File: config.mk
export PLATFORM = ihp-sg13g2
export DESIGN_NAME = score_render
export DESIGN_NICKNAME = d
export VERILOG_FILES = /design/src/rtl/dino_pkg.sv /design/src/rtl/digit_font.sv /design/src/rtl/score_render.sv
export SDC_FILE = /design/constraint.sdc
export NUM_CORES = 1
export LEC_CHECK = 0
export ABC_AREA = 1
export BUFFER_PORTS_ARGS = -buffer_cell sg13g2_buf_2
export CORE_MARGIN = 20
export CORE_UTILIZATION = 40
export DETAILED_ROUTE_END_ITERATION = 8
export GPL_TIMING_DRIVEN = 0
export PLACE_DENSITY = 0.71
export SETUP_SLACK_MARGIN = 0.02
export SYNTH_ARGS = -nofsm -noshare
export SYNTH_HDL_FRONTEND = slang
export SYNTH_SLANG_ARGS = --single-unit
File: constraint.sdc
create_clock -name clk -period 1.1 [get_ports clk]
set_input_delay 0 -clock clk [delete_from_list [all_inputs] [get_ports clk]]
set_output_delay 0 -clock clk [all_outputs]
set_load 0.005 [all_outputs]
File: src/rtl/dino_pkg.sv
// Shared constants and FSM state type for the score display blocks.
package dino_pkg;
  localparam int GLYPH_W     = 5;
  localparam int GLYPH_H     = 7;
  localparam int DIGIT_PITCH = 6;
  localparam int NUM_DIGITS  = 4;

  typedef enum logic {
    IDLE  = 1'b0,
    FLASH = 1'b1
  } state_t;
endpackage

File: src/rtl/digit_font.sv
// Combinational 5x7 glyph ROM for decimal digits; row 0 is the top row, col 0 the left column.
module digit_font
  import dino_pkg::*;
(
  input  logic [3:0] digit,
  input  logic [2:0] row,
  input  logic [2:0] col,
  output logic       lit
);

  logic [34:0] glyph;
  logic [5:0]  idx;
  logic        valid;

  always_comb begin
    glyph = '0;
    case (digit)
      4'd0: glyph = {5'b01110, 5'b10001, 5'b10011, 5'b10101, 5'b11001, 5'b10001, 5'b01110};
      4'd1: glyph = {5'b00100, 5'b01100, 5'b00100, 5'b00100, 5'b00100, 5'b00100, 5'b01110};
      4'd2: glyph = {5'b01110, 5'b10001, 5'b00001, 5'b00010, 5'b00100, 5'b01000, 5'b11111};
      4'd3: glyph = {5'b11111, 5'b00010, 5'b00100, 5'b00010, 5'b00001, 5'b10001, 5'b01110};
      4'd4: glyph = {5'b00010, 5'b00110, 5'b01010, 5'b10010, 5'b11111, 5'b00010, 5'b00010};
      4'd5: glyph = {5'b11111, 5'b10000, 5'b11110, 5'b00001, 5'b00001, 5'b10001, 5'b01110};
      4'd6: glyph = {5'b00110, 5'b01000, 5'b10000, 5'b11110, 5'b10001, 5'b10001, 5'b01110};
      4'd7: glyph = {5'b11111, 5'b00001, 5'b00010, 5'b00100, 5'b01000, 5'b01000, 5'b01000};
      4'd8: glyph = {5'b01110, 5'b10001, 5'b10001, 5'b01110, 5'b10001, 5'b10001, 5'b01110};
      4'd9: glyph = {5'b01110, 5'b10001, 5'b10001, 5'b01111, 5'b00001, 5'b00010, 5'b01100};
      default: glyph = '0;
    endcase
  end

  // Row r occupies bits [34-5r -: 5], left column in the MSB of each row.
  always_comb begin
    valid = (digit <= 4'd9) && (row <= 3'(GLYPH_H - 1)) && (col <= 3'(GLYPH_W - 1));
    idx   = 6'd34 - (6'(row) * 6'd5) - 6'(col);
    lit   = 1'b0;
    if (valid) lit = glyph[idx];
  end

endmodule

File: src/rtl/score_render.sv
// Frame-synchronous BCD score renderer: per-frame snapshot, milestone flash FSM and a
// two-stage pixel pipeline from beam position to a registered glyph-on bit.
module score_render
  import dino_pkg::*;
#(
  parameter logic [9:0] X0           = 10'd560,
  parameter logic [9:0] Y0           = 10'd16,
  parameter int         SCALE_SH     = 1,
  parameter bit         LZ_BLANK     = 1'b1,
  parameter int         FLASH_FRAMES = 48
) (
  input  logic        clk,
  input  logic        rst,
  input  logic        game_tick,
  input  logic [15:0] score,
  input  logic [9:0]  hpos,
  input  logic [9:0]  vpos,
  output logic        pixel_on,
  output logic        flashing
);

  localparam int         CW    = $clog2(FLASH_FRAMES + 1);
  localparam logic [9:0] BOX_W = 10'((NUM_DIGITS * DIGIT_PITCH) << SCALE_SH);
  localparam logic [9:0] BOX_H = 10'(GLYPH_H << SCALE_SH);

  state_t        state;
  logic [15:0]   disp_q;
  logic [15:0]   flash_val;
  logic [CW-1:0] frame_cnt;
  logic          milestone;

  assign milestone = (score[7:0] == 8'h00) && (score != 16'h0000) && (score != disp_q);

  always_ff @(posedge clk) begin
    if (rst) begin
      state     <= IDLE;
      disp_q    <= 16'h0000;
      flash_val <= 16'h0000;
      frame_cnt <= '0;
      flashing  <= 1'b0;
    end else if (game_tick) begin
      case (state)
        IDLE: begin
          disp_q <= score;
          if (milestone) begin
            flash_val <= score;
            frame_cnt <= '0;
            state     <= FLASH;
            flashing  <= 1'b1;
          end
        end
        FLASH: begin
          // The counter stops at FLASH_FRAMES because the FSM leaves FLASH on that tick.
          frame_cnt <= frame_cnt + 1'b1;
          if (frame_cnt == CW'(FLASH_FRAMES - 1)) begin
            disp_q   <= score;
            state    <= IDLE;
            flashing <= 1'b0;
          end
        end
        default: state <= IDLE;
      endcase
    end
  end

  logic [9:0]  hx, vy;
  logic        in_box;
  logic [4:0]  cell_c;
  logic [1:0]  dig;
  logic [4:0]  dig_base;
  logic [2:0]  gc, gr;
  logic [15:0] val;
  logic [3:0]  nib;
  logic        lead_zero, visible, blank;

  always_comb begin
    hx     = hpos - X0;
    vy     = vpos - Y0;
    in_box = (hpos >= X0) && (vpos >= Y0) && (hx < BOX_W) && (vy < BOX_H);
    cell_c = 5'(hx >> SCALE_SH);
    gr     = 3'(vy >> SCALE_SH);
    if (cell_c < 5'd6) begin
      dig = 2'd0; dig_base = 5'd0;
    end else if (cell_c < 5'd12) begin
      dig = 2'd1; dig_base = 5'd6;
    end else if (cell_c < 5'd18) begin
      dig = 2'd2; dig_base = 5'd12;
    end else begin
      dig = 2'd3; dig_base = 5'd18;
    end
    gc  = 3'(cell_c - dig_base);
    val = (state == FLASH) ? flash_val : disp_q;
    case (dig)
      2'd0: begin nib = val[15:12]; lead_zero = (val[15:12] == 4'h0); end
      2'd1: begin nib = val[11:8];  lead_zero = (val[15:8]  == 8'h00); end
      2'd2: begin nib = val[7:4];   lead_zero = (val[15:4]  == 12'h000); end
      default: begin nib = val[3:0]; lead_zero = 1'b0; end
    endcase
    visible = (state == IDLE) || !frame_cnt[3];
    blank   = (nib > 4'd9) || (gc == 3'd5) || !visible || (LZ_BLANK && lead_zero);
  end

  // Stage 1: geometry decode and digit selection
  logic       vld_p1;
  logic       blank_p1;
  logic [3:0] nib_p1;
  logic [2:0] gc_p1, gr_p1;

  always_ff @(posedge clk) begin
    if (rst) vld_p1 <= 1'b0;
    else     vld_p1 <= in_box;
  end

  always_ff @(posedge clk) begin
    blank_p1 <= blank;
    nib_p1   <= nib;
    gc_p1    <= gc;
    gr_p1    <= gr;
  end

  logic font_lit;

  digit_font u_font (
    .digit (nib_p1),
    .row   (gr_p1),
    .col   (gc_p1),
    .lit   (font_lit)
  );

  // Stage 2: glyph lookup and final pixel register
  always_ff @(posedge clk) begin
    if (rst) pixel_on <= 1'b0;
    else     pixel_on <= vld_p1 & ~blank_p1 & font_lit;
  end

endmodule

==> qor.yml, run 1 <==
global_routing:
  grt-ovfl-total: 0
  grt_pass1_vias: 4664
  grt_pass1_wl_um: 30700
  grtUsageTotal_pct: 7.84
  antenna_found_initial: 0
  grt_max_degree: 17
timing:
  finalCritPeriodShare_pct: 145
  relSlewSlack_pct: 89.1
  period_minus_slack_ns: 1.60
  finalSetupViolCount: 76
  worstMarginPinSlew_ns: 0.273
  finalHoldViolations: 0
  drv_slew: 0
  finalSetupTns_ns: -21.12
  max_freq_mhz: 625
  rsz0062_at_grt: "yes"
  hold_ws_ns: 0.0323
  fin_ws_ns: -0.499
  drv_fanout: 1
  skew_ns: 0.0229
synthesis:
  muxShareOfSynthArea_pct: 1.49
  ys.flop_type: "dfrbpq_1"
  synth_xor_area_share_pct: 2.89
  netlist_instances: 578
  ys_types: 33
  yosysSeqAreaShare_pct: 47.7
  yosysWarnings: 1
  synth-simple-area-share_pct: 27.0
  synth_compound_area_share_pct: 11.4
  synth_area_per_cell_um2: 14.8
  ys_seq_elements: 83
  synth_comb_area_leader: "simple AND/OR/NAND/NOR gates"
  netlist_area_um2: 8530
pwr:
  ir_drop_mv: 38.8
  p_leak_nw: 590
  power_density_nw_per_um2: 708
clock_network:
  clock_latency_ns: 0.31
  cts_tree: "done"
  tritoncts_num_sinks: 83
  numCtsBuffers: 17
  clockBufferDepth: 2
  cts.htree.levels: 4
  clockRootBuffer: "buf_8"
  path_clk_slew_ns: 0.03
layout:
  final_cell_mix: "88 x buf_1, 83 x tiehi, 72 x nand2_1, 72 x dfrbpq_1, 63 x inv_1"
  seq_area_um2: 4090
  multi_input_comb_area_um2: 3960
  drive_gt1_share_pct: 27.6
  syn_to_final_growth_pct: 53.2
  nets: 916
  fin_util_pct: 64.2
  fillers: 923
  n_antenna_cell: 0
  mostFrequentLayoutCell: "buf_1"
  final_area_um2: 13100
critical_path:
  cp.arrival_ns: 1.79
  worstPathCellList: "buf_8 > buf_2 > mux2_1 > nand2_1 > nand4_1 > buf_8 > buf_16 > inv_8 > nand2_2 > buf_1 > nor2_1 > nor2_1 > nand3_1"
  critPathKind: "reg2reg"
  cp.required_ns: 1.29
  cp_slowest_stage_delay_ns: 0.19
  endpoint_kind: "flip-flop"
  worstSetupStartpointType: "flip-flop"
  path_max_fanout: 5
  slowest_stage: "dfrbpq_2"
detailed_routing:
  vias: 4991
  vias_per_cell: 5.62
  drt_first_iter_violations: 332
  drt-total-wl_um: 21200
  wl_per_cell_um: 23.9
  drc_errors: 0
  drt_pass1_iterations: 5
  antenna_left: 0
die:
  die-area_um2: 34600
  start_util_pct: 41.9
  n_tap_cell: 0
  die_h_um: 186
  placeableCoreArea_um2: 20300
  top_level_ports: 41
  chipWidth_um: 186
  rows: 37
min_path:
  holdCritPathClass: "in2reg"
placement:
  dpl_worst_slack_ns: -0.754
  place.port_buffers: 38
  place_hpwl_um: 12800
  post_dp_cell_area_um2: 9660
  place.gp.congestion: 0.503
outcome:
  violations: "fanout limit, setup timing"
  status: "complete, but fails checks"
flow_run:
  max-cap-violations: 0
report_power, final:
group          switching (mW)  internal, mW
clock network            1.04          2.21
registers              0.0807          4.44
logic                   0.754         0.723
path summary, 6_finish.rpt:
path,start,slack [ns],cells after the start,end
worst min-delay path,hpos[5],0.03,4,vld_p1
worst max register to register,state,-0.50,13,u_font.glyph[24]
worst max-delay path,state,-0.50,13,u_font.glyph[24]
worst min register to register,flash_val[3],0.28,1,flash_val[3]
critical path: cells and delay by family, from the launching register on:
family | cells | cell delay (ns)
buffers and inverters | 6 | 0.51
flip-flops | 1 | 0.19
AND/OR/NAND/NOR | 6 | 0.60
multiplexers | 1 | 0.18
synth_stat cells (7+ instances only):
cell,number,share of area [%]
buf_8,11,3.0
o21ai_1,54,5.7
xnor2_1,12,2.0
nor2_1,46,3.9
nand2_1,101,8.6
nand4_1,14,1.8
nand2_2,12,1.5
nor2b_1,11,1.2
mux2_1,7,1.5
nand3_1,24,2.6
inv_1,61,3.9
nor2_2,11,1.4
nor3_1,13,1.4
dfrbpq_1,83,48
a21oi_1,45,4.8
nand2b_1,23,2.4
registers in the layout (all words and copies together) (netlist names):
name and cells:
disp_q 16, gc_p1 3, gr_p1 3, nib_p1 3, state 1, pixel_on 1
flashing 1, frame_cnt 6, vld_p1 1, blank_p1 1, flash_val 16, u_font.glyph 31
repair_timing:
item                                   CTS  global route
endpoints found under the hold margin   36             0
setup buffers                           75            48
setup endpoints to repair               76            76
pin swaps                               44            46
hold buffers                            34             0
gates resized for setup                128            60
stage by stage:
stage,total power [mW],cells
3_5_place_dp,5.55,716
4_1_cts,9.11,848
3_3_place_gp,5.50,698
5_1_grt,9.56,888
6_report,9.24,888
2_1_floorplan,5.27,660
area by class of cell:
cell class / count / share of cell area, %
Buffer: 21 / 4.00
Clock buffer: 17 / 5.74
Multi-Input combinational cell: 399 / 30.3
Timing Repair Buffer: 199 / 19.7
Tie cell: 83 / 4.61
Sequential cell: 83 / 31.3
Clock inverter: 13 / 0.542
Inverter: 73 / 3.81
per-layer routing:
| metal | wire, µm | vias to the layer above | global-route usage [%] |
|---|---|---|---|
| Metal4 | 1740 | 8 | 0.314 |
| Metal2 | 11600 | 2258 | 21.7 |
| Metal1 | - | 2474 | - |
| Metal3 | 7780 | 251 | 10.6 |
| Metal5 | 31 | - | 0 |
cells by family (layout without fill, tap and decap cells):
group | count (synthesis) | count (layout)
buffers and inverters | 95 | 323
and+or+nand+nor | 270 | 270
other | 1 | 83
xor gates and xnor gates | 17 | 17
DFF | 83 | 83
AOI/OAI and AO/OA | 105 | 105
muxes | 7 | 7
Power figures use the tool's default switching activity.
==> run 2: changes to the inputs <==
--- a/config.mk
+++ b/config.mk
@@ -11,7 +11,7 @@
 export CORE_UTILIZATION = 40
 export DETAILED_ROUTE_END_ITERATION = 8
 export GPL_TIMING_DRIVEN = 0
-export PLACE_DENSITY = 0.71
+export PLACE_DENSITY = 0.63
 export SETUP_SLACK_MARGIN = 0.02
 export SYNTH_ARGS = -nofsm -noshare
 export SYNTH_HDL_FRONTEND = slang
==> run 2 against run 1 <==
The run still ends with fanout limit, setup timing unresolved; critical path depth up 1; hold slack lost 0.0097 ns; die area stayed put; sequential cell count stayed put; clock skew fell by 0.017 ns; global-route usage down 0.18 points; count of clock-buffer cells in the layout unchanged; combinational power about the same; routed wire length down 5.9%; final cell count fell by 1.1%; sequential power about the same; register-to-register slack hardly changed.
==> qor.yml, run 2 (synthesis results as in run 1) <==
outcome:
  status: "complete, but fails checks"
  violations: "fanout limit, setup timing"
placement:
  place.gp.congestion: 0.489
  place_hpwl_um: 12700
  dpl_worst_slack_ns: -0.753
  place.port_buffers: 38
  post_dp_cell_area_um2: 9660
pwr:
  power_density_nw_per_um2: 711
  p_leak_nw: 583
  ir_drop_mv: 16.4
critical_path:
  cp.arrival_ns: 1.76
  critPathKind: "reg2reg"
  path_buf_inv: 7
  endpoint_kind: "flip-flop"
  slowest_stage: "dfrbpq_1"
  cp.required_ns: 1.28
  worstSetupStartpointType: "flip-flop"
  path_max_fanout: 8
  cp_slowest_stage_delay_ns: 0.19
  worstPathCellList: "buf_8 > buf_16 > buf_16 > mux2_1 > nand2_2 > nand4_1 > buf_8 > buf_16 > buf_4 > buf_8 > nand2_2 > nor2_2 > nor2_1 > a21o_1"
  crit_family: "buffers and inverters"
detailed_routing:
  wl_metal3_um: 8310
  metal4_wirelength_um: 875
  drt_first_iter_violations: 218
  antenna_left: 0
  wl_per_cell_um: 22.7
  vias: 4738
  drt_pass1_iterations: 4
  drt-total-wl_um: 19900
  vias_per_cell: 5.40
  drc_errors: 0
  metal2_length_um: 10700
timing:
  finalHoldViolations: 0
  finalSetupViolCount: 75
  max_freq_mhz: 631
  worstMarginPinSlew_ns: 0.269
  drv_slew: 0
  period_minus_slack_ns: 1.59
  rsz0062_at_grt: "yes"
  drv_fanout: 1
  relSlewSlack_pct: 89.3
  fin_ws_ns: -0.486
  skew_ns: 0.00541
  finalCritPeriodShare_pct: 144
clock_network:
  numCtsBuffers: 17
  cts_tree: "done"
  clock_latency_ns: 0.30
  clockRootBuffer: "buf_8"
  path_clk_slew_ns: 0.03
  clockBufferDepth: 2
  cts.htree.levels: 4
  tritoncts_num_sinks: 83
global_routing:
  grt_max_degree: 17
  antenna_found_initial: 0
  grt_pass1_wl_um: 30000
  grt_pass1_vias: 4647
  grt-ovfl-total: 0
  grtUsageTotal_pct: 7.66
min_path:
  holdCritPathClass: "in2reg"
layout:
  drive_gt1_share_pct: 30.1
  syn_to_final_growth_pct: 52.2
  final_cell_mix: "83 x tiehi, 76 x buf_1, 73 x dfrbpq_1"
  final_area_um2: 13000
  mostFrequentLayoutCell: "tiehi"
  n_antenna_cell: 0
  nets: 906
  largest_reg_flops: 31
flow_run:
  max-cap-violations: 0
die:
  die-area_um2: 34600
  chipWidth_um: 186
  placeableCoreArea_um2: 20300
  top_level_ports: 41
  rows: 37
  start_util_pct: 41.9
  n_tap_cell: 0
  die_h_um: 186
run 2: cell count changes in the layout (fill, tap and decap cells not counted), moves of 2 or more:
| cell | before | now |
|---|---|---|
| inv_1 | 63 | 60 |
| nor2_1 | 28 | 20 |
| nor2_2 | 29 | 37 |
| buf_16 | 34 | 31 |
| buf_1 | 88 | 76 |
| a21oi_1 | 28 | 25 |
| nand2_1 | 72 | 70 |
| nand2_2 | 41 | 43 |
| inv_2 | 13 | 17 |
| a21oi_2 | 18 | 21 |
| buf_4 | 1 | 5 |
run 2: worst paths after layout:
kind,startpoint,end,slack (ns),depth (start not counted)
hold reg to reg,flash_val[7],flash_val[7],0.28,1
setup / recovery,state,u_font.glyph[10],-0.49,14
setup reg to reg,state,u_font.glyph[10],-0.49,14
hold / removal,hpos[5],vld_p1,0.02,4
run 2: stage by stage:
step / hold WS, ns / util (%) / std cells / total power, mW / TNS (ns)
3_5_place_dp: 0.0995 / 47.5 / 716 / 5.55 / -33.85
3_3_place_gp: 0.0996 / 46.9 / 698 / 5.52 / -15.12
4_1_cts: 0.00887 / 61.2 / 854 / 9.11 / -15.06
2_1_floorplan: 0.0322 / - / 660 / 5.27 / -2.27
5_1_grt: 0.0268 / 63.8 / 878 / 9.56 / -26.48
6_report: 0.0226 / 63.8 / 878 / 9.22 / -20.40
run 2: report_power, final:
part / internal [mW] / switching [mW] / total, mW
sequential: 4.44 / 0.0768 / 4.51
combinational: 0.715 / 0.743 / 1.46
clock: 2.21 / 1.04 / 3.25
run 2: routing by layer:
layer	track usage [%]	part of all wire, %
Metal2	19.9	54
Metal4	0.0917	4.4
Metal5	0	0
Metal3	11.6	42
run 2: worst min-delay path: stages:
cell and delay, ns:
buf_2 0.08, inv_1 0.06, o21ai_1 0.10, nor3_1 0.04
run 2: layout make-up:
class	count	area (µm²)
fill	975	7370
clock inverter	13	70.8
multi-input combinational	399	4020
inverter	73	499
sequential	83	4080
tie	83	602
buffer	21	492
clock buffer	17	749
timing repair buffer	189	2460
run 2: what timing repair did:
action	4_1_cts	5_1_grt
cloned	0	0
setup buffers	83	33
hold buffers	33	0
setup endpoints to repair	76	77
hold endpoints to repair	34	0
gates resized for setup	130	68
pin swaps	42	45
==> run 3: changes to the inputs <==
--- a/config.mk
+++ b/config.mk
@@ -10,7 +10,7 @@
 export CORE_MARGIN = 20
 export CORE_UTILIZATION = 40
 export DETAILED_ROUTE_END_ITERATION = 8
-export GPL_TIMING_DRIVEN = 0
+export GPL_TIMING_DRIVEN = 1
 export PLACE_DENSITY = 0.63
 export SETUP_SLACK_MARGIN = 0.02
 export SYNTH_ARGS = -nofsm -noshare
==> run 3 against run 2 <==
Design area shrank 0.70%; utilization shrank 0.45 points; die area is the same; maximum frequency grew 15%; total power is essentially flat; clock power is essentially flat; non-clock buffer count grew 70; routed wire length shrank 4.1%; critical path type unchanged; first-iteration DRC count grew 17%; the flow still finishes with violations (fanout limit, setup timing); sequential share of layout area grew 0.19 points; hold slack lost 0.0031 ns.
==> qor.yml, run 3 (synthesis results as in run 1) <==
clock_network:
  clockBufferDepth: 2
  clock_latency_ns: 0.30
  cts.htree.levels: 4
  tritoncts_num_sinks: 83
  path_clk_slew_ns: 0.03
  clockRootBuffer: "buf_8"
  numCtsBuffers: 17
  cts_tree: "done"
detailed_routing:
  drt-total-wl_um: 19100
  wl_metal3_um: 7750
  drt_first_iter_violations: 256
  drc_errors: 0
  antenna_left: 0
  vias: 4784
  wl_per_cell_um: 20.2
  metal2_length_um: 10800
  drt_pass1_iterations: 4
  metal4_wirelength_um: 569
  vias_per_cell: 5.05
die:
  placeableCoreArea_um2: 20300
  start_util_pct: 41.9
  die-area_um2: 34600
  rows: 37
  die_h_um: 186
  n_tap_cell: 0
  chipWidth_um: 186
  top_level_ports: 41
min_path:
  hold_depth: 4
  hold_path_startpoint: "score[15]"
  holdCritPathClass: "in2reg"
  hold-path-endpoint: "flash_val[15]"
global_routing:
  antenna_found_initial: 0
  grt_pass1_vias: 4705
  grtUsageTotal_pct: 7.30
  grt_pass1_wl_um: 28900
  grt.metal3_usage_pct: 10.8
  grt-ovfl-total: 0
  groute.layer.metal4.usage_pct: 0
  grt_max_degree: 17
  metal2_usage_pct: 19.3
  grt_busiest_layer: "Metal2"
critical_path:
  endpoint_kind: "flip-flop"
  crit_family: "buffers and inverters"
  path_max_fanout: 7
  worst_r2r_startpoint: "state"
  worstPathCellList: "buf_8 > buf_8 > mux2_1 > nand2_1 > nand4_1 > buf_4 > buf_2 > buf_8 > nand2_2 > nor2_2 > buf_1 > o21ai_1"
  r2r_cells: 12
  worstSetupStartpointType: "flip-flop"
  r2r_setup_slack_ns: -0.28
  cp.arrival_ns: 1.54
  cp.required_ns: 1.26
  critPathKind: "reg2reg"
  path_buf_inv: 6
  cp_common_cell: "buf_8"
  slowest_stage: "dfrbpq_2"
  cp_slowest_stage_delay_ns: 0.21
  rr_endpoint: "u_font.glyph[1]"
pwr:
  p_sw_mw: 1.85
  combPwrFrac_pct: 16.0
  ir_drop_mv: 35.5
  p_leak_nw: 566
  power_density_nw_per_um2: 715
  power_frac_clock_pct: 35.1
  finalPower_mw: 9.21
  power.internal_mw: 7.36
  seqPwrFrac_pct: 48.9
  swShare_pct: 20.1
layout:
  fillers: 1037
  syn_to_final_growth_pct: 51.1
  n_antenna_cell: 0
  final_cell_mix: "156 x buf_1, 83 x tiehi, 75 x dfrbpq_1"
  final_area_um2: 12900
  fin_util_pct: 63.3
  drive_gt1_share_pct: 25.7
  mostFrequentLayoutCell: "buf_1"
  layout.cells.non_filler: 948
  nets: 976
  largest_reg_flops: 31
timing:
  finalSetupViolCount: 73
  worstMarginPinSlew_ns: 0.218
  fin_ws_ns: -0.281
  drv_slew: 0
  period_minus_slack_ns: 1.38
  relSlewSlack_pct: 91.3
  finalHoldViolations: 0
  drv_fanout: 1
  max_freq_mhz: 724
  rsz0062_at_grt: "yes"
  skew_ns: 0.00672
  finalSetupTns_ns: -10.90
  finalCritPeriodShare_pct: 126
outcome:
  status: "complete, but fails checks"
  violations: "fanout limit, setup timing"
placement:
  place_hpwl_um: 13300
  dp.cells: 838
  place.port_buffers: 38
  post_dp_cell_area_um2: 10500
  place.gp.congestion: 0.490
flow_run:
  max-cap-violations: 0
[run 3: power groups by stage]
stage | logic, mW | clock network [mW] | registers [mW]
2_1_floorplan | 0.762 | 0 | 4.51
3_3_place_gp | 1.13 | 0 | 4.53
3_5_place_dp | 1.15 | 0 | 4.54
4_1_cts | 1.28 | 3.27 | 4.51
5_1_grt | 1.62 | 3.40 | 4.53
6_report | 1.47 | 3.23 | 4.51
[run 3: how the worst max path moves through the flow]
stage / start / end / slack, ns / cells after the start
2_1_floorplan: state / u_font.glyph[15] / -0.14 / 11
3_3_place_gp: state / u_font.glyph[15] / -0.23 / 11
3_5_place_dp: state / u_font.glyph[15] / -0.31 / 10
4_1_cts: state / u_font.glyph[6] / -0.20 / 10
5_1_grt: state / u_font.glyph[26] / -0.37 / 10
6_report: state / u_font.glyph[1] / -0.28 / 12
[run 3: worst min-delay path, stage by stage]
cell and delay [ns]:
buf_2 0.07, inv_1 0.06, buf_1 0.10, a21oi_1 0.06
[run 3: layout make-up]
class                   count  area [µm²]  share of cell area, %
clock buffers              17         749                   5.82
flip-flops and latches     83        4080                   31.7
clock inverters            13        70.8                  0.549
inverters                  73         494                   3.83
tie cells                  83         602                   4.68
multi-input cells         399        3960                   30.7
repair buffers            280        2930                   22.7
[run 3: what timing repair did]
item                                   CTS  global route
setup buffers                           28            26
pin swaps                               31            43
hold buffers                            29             0
setup endpoints to repair               73            74
gates cloned                             0             0
endpoints found under the hold margin   29             0
gates resized for setup                 62            77
[run 3: per-stage QoR]
step / hold WS (ns) / setup slack (ns)
final: 0.0195 / -0.281
after global routing: 0.0232 / -0.369
after detailed placement: 0.0969 / -0.305
after floorplan: 0.0322 / -0.145
after CTS: 0.000972 / -0.202
after global placement: 0.0988 / -0.225
[run 3: metal layers]
| metal | up-vias | share of wire (%) |
|---|---|---|
| Metal3 | 115 | 41 |
| Metal5 | - | 0 |
| Metal1 | 2578 | - |
| Metal2 | 2091 | 56 |
| Metal4 | 0 | 3.0 |
